===== config.mk =====
export PLATFORM = ihp-sg13g2
export DESIGN_NAME = mc_control_fsm
export DESIGN_NICKNAME = d
export VERILOG_FILES = /design/src/rtl/mc_control_fsm.sv
export SDC_FILE = /design/constraint.sdc
export NUM_CORES = 1
export LEC_CHECK = 0
export BUFFER_PORTS_ARGS = -buffer_cell sg13g2_buf_2
export CAP_MARGIN = 0
export CORE_AREA = 18 18 81 84
export DETAILED_ROUTE_END_ITERATION = 12
export DIE_AREA = 0 0 99 102
export HOLD_SLACK_MARGIN = 0.06
export MAX_ROUTING_LAYER = Metal4
export PLACE_DENSITY = 0.92
export SYNTH_ARGS = -nofsm -noshare
export SYNTH_HDL_FRONTEND = slang
export SYNTH_SLANG_ARGS = --single-unit

===== constraint.sdc =====
create_clock -name clk -period 3.32 [get_ports clk]
set_clock_uncertainty 0.15 [all_clocks]
set_input_delay 0.664 -clock clk [delete_from_list [all_inputs] [get_ports clk]]
set_output_delay 0.664 -clock clk [all_outputs]
set_load 0.02 [all_outputs]

===== src/rtl/mc_control_fsm.sv =====
// ============================================================================
//  Module      : mc_control_fsm
//  Description : Multi-cycle MIPS control sequencer. Steps each instruction
//                through FETCH/DECODE/EXEC/MEM/WB, drives the datapath selects
//                and write enables, and talks to a shared memory port through
//                a req/ready handshake with a wait-state timeout and retry.
//                Optional macro MC_ILLEGAL_TRAP_EN: unknown opcodes enter a
//                sticky TRAP state and the illegal_op output is added.
//  Revision    : 1.0  initial release
// ============================================================================
`default_nettype none

module mc_control_fsm #(
    parameter int ALUOP_W     = 6,
    parameter int MEM_TIMEOUT = 16
) (
    input  logic               clk,
    input  logic               rst,
    input  logic [5:0]         opcode,
    input  logic               mem_ready,
    output logic               mem_req,
    output logic               mem_we,
    output logic [1:0]         mem_size,
    output logic               mem_unsigned,
    output logic               iord,
    output logic               ir_write,
    output logic               pc_write,
    output logic               pc_write_cond,
    output logic               branch_ne,
    output logic [1:0]         pc_src,
    output logic               alu_src_a,
    output logic [1:0]         alu_src_b,
    output logic [ALUOP_W-1:0] alu_op,
    output logic               imm_zext,
    output logic               lui,
    output logic               reg_write,
    output logic               reg_dst,
    output logic               mem_to_reg,
    output logic               mem_timeout,
`ifdef MC_ILLEGAL_TRAP_EN
    output logic               illegal_op,
`endif
    output logic [2:0]         state
);

    typedef enum logic [2:0] {
        S_FETCH  = 3'd0,
        S_DECODE = 3'd1,
        S_EXEC   = 3'd2,
        S_MEM    = 3'd3,
        S_WB     = 3'd4,
        S_TRAP   = 3'd5
    } state_t;

    localparam logic [5:0] c_OP_RTYPE = 6'h00;
    localparam logic [5:0] c_OP_J     = 6'h02;
    localparam logic [5:0] c_OP_BEQ   = 6'h04;
    localparam logic [5:0] c_OP_BNE   = 6'h05;
    localparam logic [5:0] c_OP_ADDI  = 6'h08;
    localparam logic [5:0] c_OP_ADDIU = 6'h09;
    localparam logic [5:0] c_OP_SLTI  = 6'h0A;
    localparam logic [5:0] c_OP_SLTIU = 6'h0B;
    localparam logic [5:0] c_OP_ANDI  = 6'h0C;
    localparam logic [5:0] c_OP_ORI   = 6'h0D;
    localparam logic [5:0] c_OP_LUI   = 6'h0F;
    localparam logic [5:0] c_OP_LB    = 6'h20;
    localparam logic [5:0] c_OP_LH    = 6'h21;
    localparam logic [5:0] c_OP_LW    = 6'h23;
    localparam logic [5:0] c_OP_LBU   = 6'h24;
    localparam logic [5:0] c_OP_LHU   = 6'h25;
    localparam logic [5:0] c_OP_SB    = 6'h28;
    localparam logic [5:0] c_OP_SH    = 6'h29;
    localparam logic [5:0] c_OP_SW    = 6'h2B;

    // Counter only needs to reach MEM_TIMEOUT; keep at least one bit.
    localparam int CNT_W = (MEM_TIMEOUT > 1) ? $clog2(MEM_TIMEOUT + 1) : 1;

    state_t             state_q, state_d;
    logic [5:0]         op_q;
    logic [CNT_W-1:0]   wait_q, wait_d;

    logic w_mem_phase;
    logic w_timeout;
    logic w_req;
    logic w_accept;
    logic w_is_load;
    logic w_is_store;

    assign w_mem_phase = (state_q == S_FETCH) || (state_q == S_MEM);
    // The timeout cycle withdraws the request, so mem_ready is ignored then.
    assign w_timeout   = (MEM_TIMEOUT != 0) && w_mem_phase && (wait_q == CNT_W'(MEM_TIMEOUT));
    assign w_req       = w_mem_phase && !w_timeout;
    assign w_accept    = w_req && mem_ready;
    // Only unanswered request cycles count; anything else restarts the count.
    assign wait_d      = ((MEM_TIMEOUT != 0) && w_req && !mem_ready) ? wait_q + 1'b1 : '0;

    assign w_is_load   = op_q inside {c_OP_LB, c_OP_LH, c_OP_LW, c_OP_LBU, c_OP_LHU};
    assign w_is_store  = op_q inside {c_OP_SB, c_OP_SH, c_OP_SW};

    // State, latched opcode and wait counter registers.
    always_ff @(posedge clk) begin
        if (rst) begin
            state_q <= S_FETCH;
            op_q    <= '0;
            wait_q  <= '0;
        end else begin
            state_q <= state_d;
            wait_q  <= wait_d;
            if (state_q == S_DECODE) begin
                op_q <= opcode;
            end
        end
    end

    // Next-state and per-state datapath control decode.
    always_comb begin
        state_d       = state_q;
        mem_req       = 1'b0;
        mem_we        = 1'b0;
        mem_size      = 2'd0;
        mem_unsigned  = 1'b0;
        iord          = 1'b0;
        ir_write      = 1'b0;
        pc_write      = 1'b0;
        pc_write_cond = 1'b0;
        branch_ne     = 1'b0;
        pc_src        = 2'd0;
        alu_src_a     = 1'b0;
        alu_src_b     = 2'd0;
        alu_op        = '0;
        imm_zext      = 1'b0;
        lui           = 1'b0;
        reg_write     = 1'b0;
        reg_dst       = 1'b0;
        mem_to_reg    = 1'b0;
        mem_timeout   = w_timeout;
`ifdef MC_ILLEGAL_TRAP_EN
        illegal_op    = 1'b0;
`endif
        state         = state_q;

        case (state_q)
            S_FETCH: begin
                mem_req   = w_req;
                alu_src_b = 2'd1;
                if (w_accept) begin
                    ir_write = 1'b1;
                    pc_write = 1'b1;
                    state_d  = S_DECODE;
                end
            end
            S_DECODE: begin
                // Precompute PC + (imm << 2) for a possible branch.
                alu_src_b = 2'd3;
                state_d   = S_EXEC;
            end
            S_EXEC: begin
                state_d = S_FETCH;
                case (op_q)
                    c_OP_RTYPE: begin
                        alu_src_a = 1'b1;
                        alu_op    = ALUOP_W'(2);
                        state_d   = S_WB;
                    end
                    c_OP_ADDI, c_OP_ADDIU: begin
                        alu_src_a = 1'b1;
                        alu_src_b = 2'd2;
                        state_d   = S_WB;
                    end
                    c_OP_ANDI, c_OP_ORI: begin
                        alu_src_a = 1'b1;
                        alu_src_b = 2'd2;
                        imm_zext  = 1'b1;
                        alu_op    = ALUOP_W'(op_q);
                        state_d   = S_WB;
                    end
                    c_OP_SLTI, c_OP_SLTIU: begin
                        alu_src_a = 1'b1;
                        alu_src_b = 2'd2;
                        alu_op    = ALUOP_W'(op_q);
                        state_d   = S_WB;
                    end
                    c_OP_LUI: begin
                        alu_src_b = 2'd2;
                        lui       = 1'b1;
                        alu_op    = ALUOP_W'(c_OP_LUI);
                        state_d   = S_WB;
                    end
                    c_OP_LB, c_OP_LH, c_OP_LW, c_OP_LBU, c_OP_LHU,
                    c_OP_SB, c_OP_SH, c_OP_SW: begin
                        alu_src_a = 1'b1;
                        alu_src_b = 2'd2;
                        state_d   = S_MEM;
                    end
                    c_OP_BEQ, c_OP_BNE: begin
                        alu_src_a     = 1'b1;
                        alu_op        = ALUOP_W'(1);
                        pc_write_cond = 1'b1;
                        pc_src        = 2'd1;
                        branch_ne     = (op_q == c_OP_BNE);
                    end
                    c_OP_J: begin
                        pc_write = 1'b1;
                        pc_src   = 2'd2;
                    end
                    default: begin
`ifdef MC_ILLEGAL_TRAP_EN
                        state_d = S_TRAP;
`else
                        state_d = S_FETCH;
`endif
                    end
                endcase
            end
            S_MEM: begin
                mem_req      = w_req;
                iord         = 1'b1;
                mem_we       = w_is_store && w_req;
                mem_unsigned = (op_q == c_OP_LBU) || (op_q == c_OP_LHU);
                case (op_q)
                    c_OP_LH, c_OP_LHU, c_OP_SH: mem_size = 2'd1;
                    c_OP_LW, c_OP_SW:           mem_size = 2'd2;
                    default:                    mem_size = 2'd0;
                endcase
                if (w_accept) begin
                    state_d = w_is_store ? S_FETCH : S_WB;
                end
            end
            S_WB: begin
                reg_write  = 1'b1;
                reg_dst    = (op_q == c_OP_RTYPE);
                mem_to_reg = w_is_load;
                state_d    = S_FETCH;
            end
            S_TRAP: begin
`ifdef MC_ILLEGAL_TRAP_EN
                illegal_op = 1'b1;
                state_d    = S_TRAP;
`else
                state_d    = S_FETCH;
`endif
            end
            default: begin
                state_d = S_FETCH;
            end
        endcase

        // Reset silences every output so a stalled access has no side effects.
        if (rst) begin
            mem_req       = 1'b0;
            mem_we        = 1'b0;
            mem_size      = 2'd0;
            mem_unsigned  = 1'b0;
            iord          = 1'b0;
            ir_write      = 1'b0;
            pc_write      = 1'b0;
            pc_write_cond = 1'b0;
            branch_ne     = 1'b0;
            pc_src        = 2'd0;
            alu_src_a     = 1'b0;
            alu_src_b     = 2'd0;
            alu_op        = '0;
            imm_zext      = 1'b0;
            lui           = 1'b0;
            reg_write     = 1'b0;
            reg_dst       = 1'b0;
            mem_to_reg    = 1'b0;
            mem_timeout   = 1'b0;
`ifdef MC_ILLEGAL_TRAP_EN
            illegal_op    = 1'b0;
`endif
            state         = 3'd0;
        end
    end

endmodule

`default_nettype wire


==> flow_metrics.tcl, run 1 <==
set metrics [dict create \
    status "completed" \
    synth.distinct_cells 31 \
    critPathMaxStageDelay_ns 0.28 \
    die_area_um2 10100 \
    drtAntennaViolNets 0 \
    tritoncts "done" \
    drive_above_1_share 0.200 \
    p_clk_frac 0.139 \
    via_per_inst 5.51 \
    die_y_um 102 \
    grt_overflow 0 \
    switching_share 0.218 \
    rsz0062_at_grt "no" \
    drc 0 \
    std_cell_rows 17 \
    critPathRequiredTime_ns 2.51 \
    gr-usage-all-layers 0.0828 \
    route.layer.metal2.wl_um 2280 \
    netlist.area_leader.share 0.335 \
    io_pins 39 \
    cts-resized-gates 0 \
    htree_num_levels 1 \
    p_leak_nw 105 \
    startpoint_type "input port" \
    netlist_area_um2 2050 \
    combPwrFrac 0.184 \
    synthTopCellsByArea "dfrbpq_1 (34%), nor2_1 (6.0%), a21oi_1 (5.8%)" \
    synthSimpleGateAreaFrac 0.387 \
    grt_pass1_wl_um 7000 \
    yosysMostFrequentCell "nor2_1" \
    clk_path_buf_depth 2 \
    syn_avg_cell_area_um2 12.8 \
    p_per_area_nw_per_um2 147 \
    cts.clk_slew.worst_paths_ns 0.07 \
    crit_path_top_delay_cell "or4_1" \
    grt_max_degree 9 \
    relSlewSlack 0.906 \
    clkSinkCount 14 \
    hold_class "reg -> reg" \
    worstPathCellList "buf_2 > or2_1 > or4_1 > nor3_2 > and2_1 > buf_2" \
    yosys.area_share.xor_xnor 0.0213 \
    worst_pin_slew_ns 0.237 \
    synth_ff_type "dfrbpq_1" \
    finalCritPeriodShare 0.705 \
    wl_metal4_um 119 \
    cpMostUsedCell "buf_2" \
    first_global_vias 1229 \
    switching_power_mw 0.0779 \
    path_class "in -> out" \
    cts_root_buffer "buf_2" \
    vias 1157 \
    area_growth_pct 18.8 \
    setup_tns_ns 0 \
    cts_setup_buffers 0 \
    synth_comb_area_leader "simple AND/OR/NAND/NOR gates" \
    metal3WireLength_um 1740 \
    hold_viol_final 0 \
    netlist_instances 160 \
    cap_violations 0 \
    ys_ff_latch 14 \
    cts_hold_buf 0 \
    final.min_clock_period_ns 2.34 \
    initial_core_util 0.510 \
    gp_congestion 0.585 \
    fp.dieW_um 99 \
    synth_seq_area_share 0.335 \
    coreArea_um2 4010 \
    antenna_found_initial 0 \
    portBuffers 36 \
    clock_latency_ns 0.17 \
    worst_ep_arrival_time_ns 1.53 \
    drt_iter0_drc 62 \
    peakVddDrop_v 0.00115 \
    yosysWarnings 1 \
    synth-compound-area-share 0.132 \
    synth.area.mux_share 0.0177 \
    yosysTopAreaCell "dfrbpq_1" \
    setup_viol 0 \
    n_antenna_cell 0 \
    nets 221 \
    worstPathMaxFanout 6 \
    drv_fanout 0 \
    drtPass1Iterations 4 \
    seqPwrFrac 0.678 \
    drt-total-wl_um 4140 \
    numCtsBuffers 3 \
    dp_hpwl_um 3430 \
    wire_per_inst_um 19.7 \
    fin_hold_ws_ns 0.205 \
    drv_slew 0 \
    fmax_mhz 427 \
    crit_path_end_kind "output port" \
    p_int_mw 0.280 \
    tap_cells 0 \
    synth_common_cells "nor2_1 (17), dfrbpq_1 (14), a21oi_1 (13), o21ai_1 (13), nand2_1 (12)" \
]
## final timing paths
check | from | end | slack (ns) | cells after the start
setup / recovery | rst | branch_ne | 0.98 | 6
hold / removal | wait_q[0] | wait_q[0] | 0.20 | 1
setup reg to reg | state_q[0] | wait_q[4] | 1.90 | 6
hold reg to reg | wait_q[0] | wait_q[0] | 0.20 | 1
## flip-flops by register name, indices dropped and copies added (netlist names)
register	flops
op_q	6
wait_q	5
state_q	3
## power groups by stage
stage                     registers, mW  clock network (mW)  logic [mW]
after global placement            0.247                   0      0.0642
final                             0.243              0.0496      0.0658
after detailed placement          0.247                   0      0.0651
after CTS                         0.242              0.0518      0.0654
after global routing              0.243              0.0571      0.0740
after floorplan                   0.244                   0      0.0537
## kinds of logic after synthesis
| group | count (synthesis) |
|---|---|
| simple gates | 86 |
| compound gates | 29 |
| buf+inv | 24 |
| flops | 14 |
| xor+xnor | 3 |
| mux | 2 |
| other cells | 2 |
## cells in the final DEF (no fill, tap or decap), types with 8 or more instances in the layout
| master | instances |
|---|---|
| a21oi_1 | 13 |
| buf_1 | 11 |
| buf_2 | 39 |
| dfrbpq_1 | 14 |
| inv_1 | 10 |
| nand2_1 | 12 |
| nand2b_1 | 9 |
| nand3_1 | 8 |
| nor2_1 | 17 |
| nor3_1 | 10 |
| o21ai_1 | 13 |
| tiehi | 14 |
## metal layers
metal,track usage,part of all wire,vias to the layer above
Metal1,-,-,631
Metal2,0.164,0.55,500
Metal3,0.0844,0.42,26
Metal4,0,0.029,0
Metal5,-,0,-
## area by class of cell
| type | instances | area, µm² |
|---|---|---|
| tie cells | 16 | 116 |
| flip-flops and latches | 14 | 686 |
| inverters | 10 | 54.4 |
| fillers | 242 | 1580 |
| clock buffers | 3 | 27.2 |
| multi-input cells | 120 | 1140 |
| repair buffers | 47 | 406 |
## critical path, delay by kind of cell
kind                   cells  cell delay, ns
buffers and inverters      2            0.18
and+or+nand+nor            4            0.67
## per-stage QoR
stage | total power, mW | worst slack [ns] | cells | instance area [µm²] | utilization
finish | 0.358 | 0.978 | 210 | 2430 | 0.606
global route | 0.374 | 0.917 | 210 | 2430 | 0.606
CTS | 0.359 | 0.973 | 210 | 2430 | 0.606
detailed placement | 0.312 | 0.973 | 207 | 2400 | 0.600
global placement | 0.311 | 1.02 | 207 | 2400 | 0.600
floorplan | 0.298 | 1.10 | 174 | 2150 | -
(Power assumes the default switching activity.)
==> inputs of run 2 (changes only) <==
Settings changed: ABC_AREA set to 1, CORE_AREA 18 18 81 84 to unset, CORE_MARGIN set to 18, CORE_UTILIZATION set to 46, DIE_AREA 0 0 99 102 to unset, PLACE_DENSITY 0.92 to 0.88.
Clock period 3.32 ns to 2.02 ns, I/O delays scaled along.
==> flow_metrics.tcl, run 2 <==
set metrics [dict create \
    tritoncts "done" \
    clock_latency_ns 0.18 \
    seqPwrFrac 0.615 \
    combPwrFrac 0.265 \
    path_class "reg -> out" \
    drc 0 \
    cts_hold_buf 0 \
    gr-usage-all-layers 0.0761 \
    pre_cts_slack_ns 0.369 \
    drv_fanout 0 \
    clkSinkCount 14 \
    syn_avg_cell_area_um2 12.1 \
    yosysMostFrequentCell "nand2_1" \
    status "completed" \
    synthTopCellsByArea "dfrbpq_1 (38%), nand2_1 (11%), a21oi_1 (7.0%)" \
    cts.clk_slew.worst_paths_ns 0.08 \
    netlist.area_leader.share 0.381 \
    critPathRequiredTime_ns 1.47 \
    fmax_mhz 576 \
    fill_cells 219 \
    grt_pass1_wl_um 5920 \
    synth.distinct_cells 25 \
    largest_reg_flops 6 \
    tap_cells 0 \
    via_per_inst 5.19 \
    peakVddDrop_v 0.00278 \
    drtAntennaViolNets 0 \
    coreArea_um2 3740 \
    top_regs "op_q x6, wait_q x5, state_q x3" \
    finalCritPeriodShare 0.860 \
    portBuffers 36 \
    setup_tns_ns 0 \
    fp.dieW_um 98.6 \
    p_per_area_nw_per_um2 320 \
    cts_root_buffer "buf_2" \
    worst_pin_slew_ns 0.254 \
    die_area_um2 9720 \
    n_antenna_cell 0 \
    drtPass1Iterations 4 \
    crit_path_end_kind "output port" \
    vias 1038 \
    wire_per_inst_um 18.0 \
    synth_ff_type "dfrbpq_1" \
    synth_seq_area_share 0.381 \
    drt-total-wl_um 3590 \
    rsz0062_at_grt "no" \
    dp_hpwl_um 3100 \
    io_pins 39 \
    ys_ff_latch 14 \
    p_clk_frac 0.120 \
    setup_viol 0 \
    first_global_vias 1059 \
    switching_share 0.286 \
    numCtsBuffers 3 \
    initial_core_util 0.481 \
    cap_violations 0 \
    die_y_um 98.6 \
    clk_path_buf_depth 2 \
    route.layer.metal2.wl_um 1860 \
    cts-resized-gates 0 \
    htree_num_levels 1 \
    layout_common_cells "buf_2 (39), nand2_1 (28), inv_1 (20)" \
    fin_hold_ws_ns 0.132 \
    layout_commonest_cell "buf_2" \
    hold_class "reg -> reg" \
    worst_ep_arrival_time_ns 1.18 \
    netlist_area_um2 1800 \
    hold_viol_final 0 \
    yosysTopAreaCell "dfrbpq_1" \
    area_growth_pct 24.4 \
    std_cell_rows 16 \
    grt_max_degree 9 \
    cts_setup_buffers 0 \
    yosysWarnings 1 \
    worstPathMaxFanout 5 \
    cp-startpoint "state_q[1]" \
    nets 211 \
    p_int_mw 0.512 \
    p_leak_nw 102 \
    worst_slack_ns 0.283 \
    drive_above_1_share 0.275 \
    startpoint_type "flip-flop" \
    metal3WireLength_um 1570 \
    r2r_start "state_q[1]" \
    hp-start "wait_q[0]" \
    gp_congestion 0.595 \
    switching_power_mw 0.205 \
    grt_overflow 0 \
    synth_common_cells "nand2_1 (28), inv_1 (20), nor2_1 (15), a21oi_1 (14), dfrbpq_1 (14)" \
    drt_iter0_drc 68 \
    relSlewSlack 0.899 \
    final.min_clock_period_ns 1.74 \
    final_core_util 0.598 \
    netlist_instances 149 \
    drv_slew 0 \
    regMostFlops "op_q" \
    wl_metal4_um 155 \
    antenna_found_initial 0 \
]
==> run 2: cell types whose count changed in the layout (fill, tap and decap cells not counted), moves of 4 or more <==
cell / previous run / this run
o21ai_1: 13 / 7
nand2_2: 0 / 5
inv_1: 10 / 20
or2_1: 5 / 1
nand2_1: 12 / 28
nand2b_1: 9 / 4
buf_1: 11 / 3
==> run 2: layout make-up <==
type | count | area [µm²] | share of cell area
tie | 16 | 116 | 0.0518
inverter | 24 | 142 | 0.0632
timing repair buffer | 39 | 348 | 0.155
multi-input combinational | 104 | 922 | 0.411
clock buffer | 3 | 27.2 | 0.0121
sequential | 14 | 686 | 0.306
==> run 2: worst max-delay path: stages, from the launching register on <==
cell      delay, ns
dfrbpq_1       0.26
nand3_1        0.21
nor2_2         0.15
nand3_1        0.14
nor3_1         0.12
buf_2          0.13
==> run 2: layer usage <==
| layer | GRT usage | part of all wire |
|---|---|---|
| Metal2 | 0.143 | 0.52 |
| Metal3 | 0.0828 | 0.44 |
| Metal4 | 0 | 0.043 |
| Metal5 | - | 0 |
==> run 2: power by group through the flow <==
| stage | Sequential [mW] | Clock [mW] | Combinational (mW) |
|---|---|---|---|
| floorplan | 0.445 | 0 | 0.142 |
| global placement | 0.450 | 0 | 0.190 |
| detailed placement | 0.450 | 0 | 0.191 |
| CTS | 0.441 | 0.0902 | 0.191 |
| global route | 0.444 | 0.0989 | 0.220 |
| finish | 0.441 | 0.0862 | 0.190 |
==> run 2: final timing paths <==
path | cells after the start | slack (ns) | end
max | 5 | 0.28 | mem_size[0]
min reg2reg | 1 | 0.13 | wait_q[0]
max reg2reg | 6 | 0.85 | wait_q[1]
min | 1 | 0.13 | wait_q[0]
==> run 2: logic make-up after synthesis <==
| kind of cell | synth area share |
|---|---|
| compound gates | 0.106 |
| flops | 0.381 |
| buf+inv | 0.0997 |
| xor+xnor | 0.00806 |
| simple gates | 0.398 |
| other cells | 0.00806 |
==> run 2: metrics by stage <==
step | area (µm²) | total power [mW] | cells
finish | 2240 | 0.718 | 200
global route | 2240 | 0.763 | 200
detailed placement | 2210 | 0.641 | 197
floorplan | 1900 | 0.586 | 163
CTS | 2240 | 0.723 | 200
global placement | 2210 | 0.640 | 197
==> inputs of run 3 (changes only) <==
--- a/config.mk
+++ b/config.mk
@@ -10,5 +10,6 @@
 export CAP_MARGIN = 0
-export CORE_MARGIN = 18
-export CORE_UTILIZATION = 46
+export CORE_AREA = 18 18 81 84
+export CTS_BUF_LIST = sg13g2_buf_4
 export DETAILED_ROUTE_END_ITERATION = 12
+export DIE_AREA = 0 0 99 102
 export HOLD_SLACK_MARGIN = 0.06
==> constraint.sdc (replaced) <==
create_clock -name clk -period 2.02 [get_ports clk]
set_clock_uncertainty 0.15 [all_clocks]
set_input_delay 0.202 -clock clk [delete_from_list [all_inputs] [get_ports clk]]
set_output_delay 0.202 -clock clk [all_outputs]
set_load 0.02 [all_outputs]
==> flow_metrics.tcl, run 3 (synthesis results as in run 2) <==
set metrics [dict create \
    rsz0062_at_grt "no" \
    combPwrFrac 0.262 \
    setup_viol 0 \
    layout_common_cells "buf_2 (36), nand2_1 (28), inv_1 (20)" \
    hold_viol_final 0 \
    peakVddDrop_v 0.00349 \
    layout_commonest_cell "buf_2" \
    std_cell_rows 17 \
    total_power_mw 0.751 \
    worst_ep_arrival_time_ns 1.30 \
    portBuffers 36 \
    pre_cts_slack_ns 0.715 \
    gp_congestion 0.608 \
    clkSinkCount 14 \
    worstPathMaxFanout 6 \
    path_class "in -> out" \
    relSlewSlack 0.909 \
    wire_per_inst_um 18.7 \
    io_pins 39 \
    initial_core_util 0.449 \
    clock_latency_ns 0.17 \
    largest_reg_flops 6 \
    worst_pin_slew_ns 0.227 \
    n_antenna_cell 0 \
    clk_path_buf_depth 2 \
    final.min_clock_period_ns 1.65 \
    fin_hold_ws_ns 0.0827 \
    cts-resized-gates 0 \
    die_y_um 102 \
    top_regs "op_q x6, wait_q x5, state_q x3" \
    drv_fanout 0 \
    htree_num_levels 1 \
    fp.dieW_um 99 \
    drt-total-wl_um 3760 \
    crit_path_end_kind "output port" \
    gr-usage-all-layers 0.0746 \
    p_per_area_nw_per_um2 330 \
    switching_share 0.278 \
    grt_max_degree 9 \
    cts_root_buffer "buf_4" \
    drt_iter0_drc 59 \
    tap_cells 0 \
    coreArea_um2 4010 \
    p_leak_nw 115 \
    finalCritPeriodShare 0.816 \
    switching_power_mw 0.209 \
    p_clk_frac 0.146 \
    critPathRequiredTime_ns 1.67 \
    nets 212 \
    fmax_mhz 607 \
    worst_slack_ns 0.372 \
    seqPwrFrac 0.592 \
    p_int_mw 0.542 \
    cts.clk_slew.worst_paths_ns 0.05 \
    first_global_vias 1042 \
    tritoncts "done" \
    numCtsBuffers 3 \
    die_area_um2 10100 \
    antenna_found_initial 0 \
    drtPass1Iterations 4 \
    drtAntennaViolNets 0 \
    startpoint_type "input port" \
    grt_pass1_wl_um 6130 \
    regMostFlops "op_q" \
    area_growth_pct 26.2 \
    vias 1030 \
    drive_above_1_share 0.274 \
    drv_slew 0 \
    via_per_inst 5.12 \
    grt_overflow 0 \
    setup_tns_ns 0 \
    status "completed" \
    dp_hpwl_um 3210 \
    cap_violations 0 \
    drc 0 \
    hold_class "in -> reg" \
]
[run 3: changes by cell type in the layout (fill, tap and decap cells not counted), sizes merged]
cell / before / now
dlygate4sd3: 0 / 1
[run 3: critical path, cell delays in order]
cell and delay, ns:
dlygate4sd3_1 0.36, buf_2 0.11, buf_1 0.13, nor2_2 0.12, nand3_1 0.14, nor3_1 0.11, buf_2 0.13
[run 3: final cells by class]
cell class              count  area [µm²]
fillers                   253        1740
multi-input cells         104         922
flip-flops and latches     14         686
repair buffers             40         365
inverters                  24         142
tie cells                  16         116
clock buffers               3        43.5
[run 3: routing by layer]
metal	vias to the layer above	track usage	wire, µm
Metal5	-	-	0
Metal1	571	-	-
Metal3	20	0.0754	1540
Metal2	439	0.148	2130
Metal4	0	0	89
[run 3: path summary, 6_finish.rpt]
kind,slack (ns),startpoint,endpoint,cells past startpoint
hold / removal,0.08,opcode[2],op_q[2],3
setup reg to reg,0.85,state_q[1],wait_q[2],6
setup / recovery,0.37,rst,mem_unsigned,7
hold reg to reg,0.12,wait_q[0],wait_q[0],1
[run 3: power by group through the flow]
stage	logic [mW]	clock network, mW	registers [mW]
2_1_floorplan	0.142	0	0.445
3_3_place_gp	0.192	0	0.449
3_5_place_dp	0.195	0	0.450
4_1_cts	0.197	0.115	0.444
5_1_grt	0.221	0.125	0.449
6_report	0.197	0.110	0.445
[run 3: what timing repair did]
| item | CTS | global route |
|---|---|---|
| setup buffers | 0 | 0 |
| endpoints found under the hold margin | 2 | 0 |
| hold buffers | 1 | 0 |
[run 3: per-stage QoR]
step | instance area, µm² | utilization | cells
final | 2270 | 0.567 | 201
after global routing | 2270 | 0.567 | 201
after CTS | 2270 | 0.567 | 201
after detailed placement | 2210 | 0.552 | 197
after global placement | 2210 | 0.552 | 197
after floorplan | 1900 | - | 163
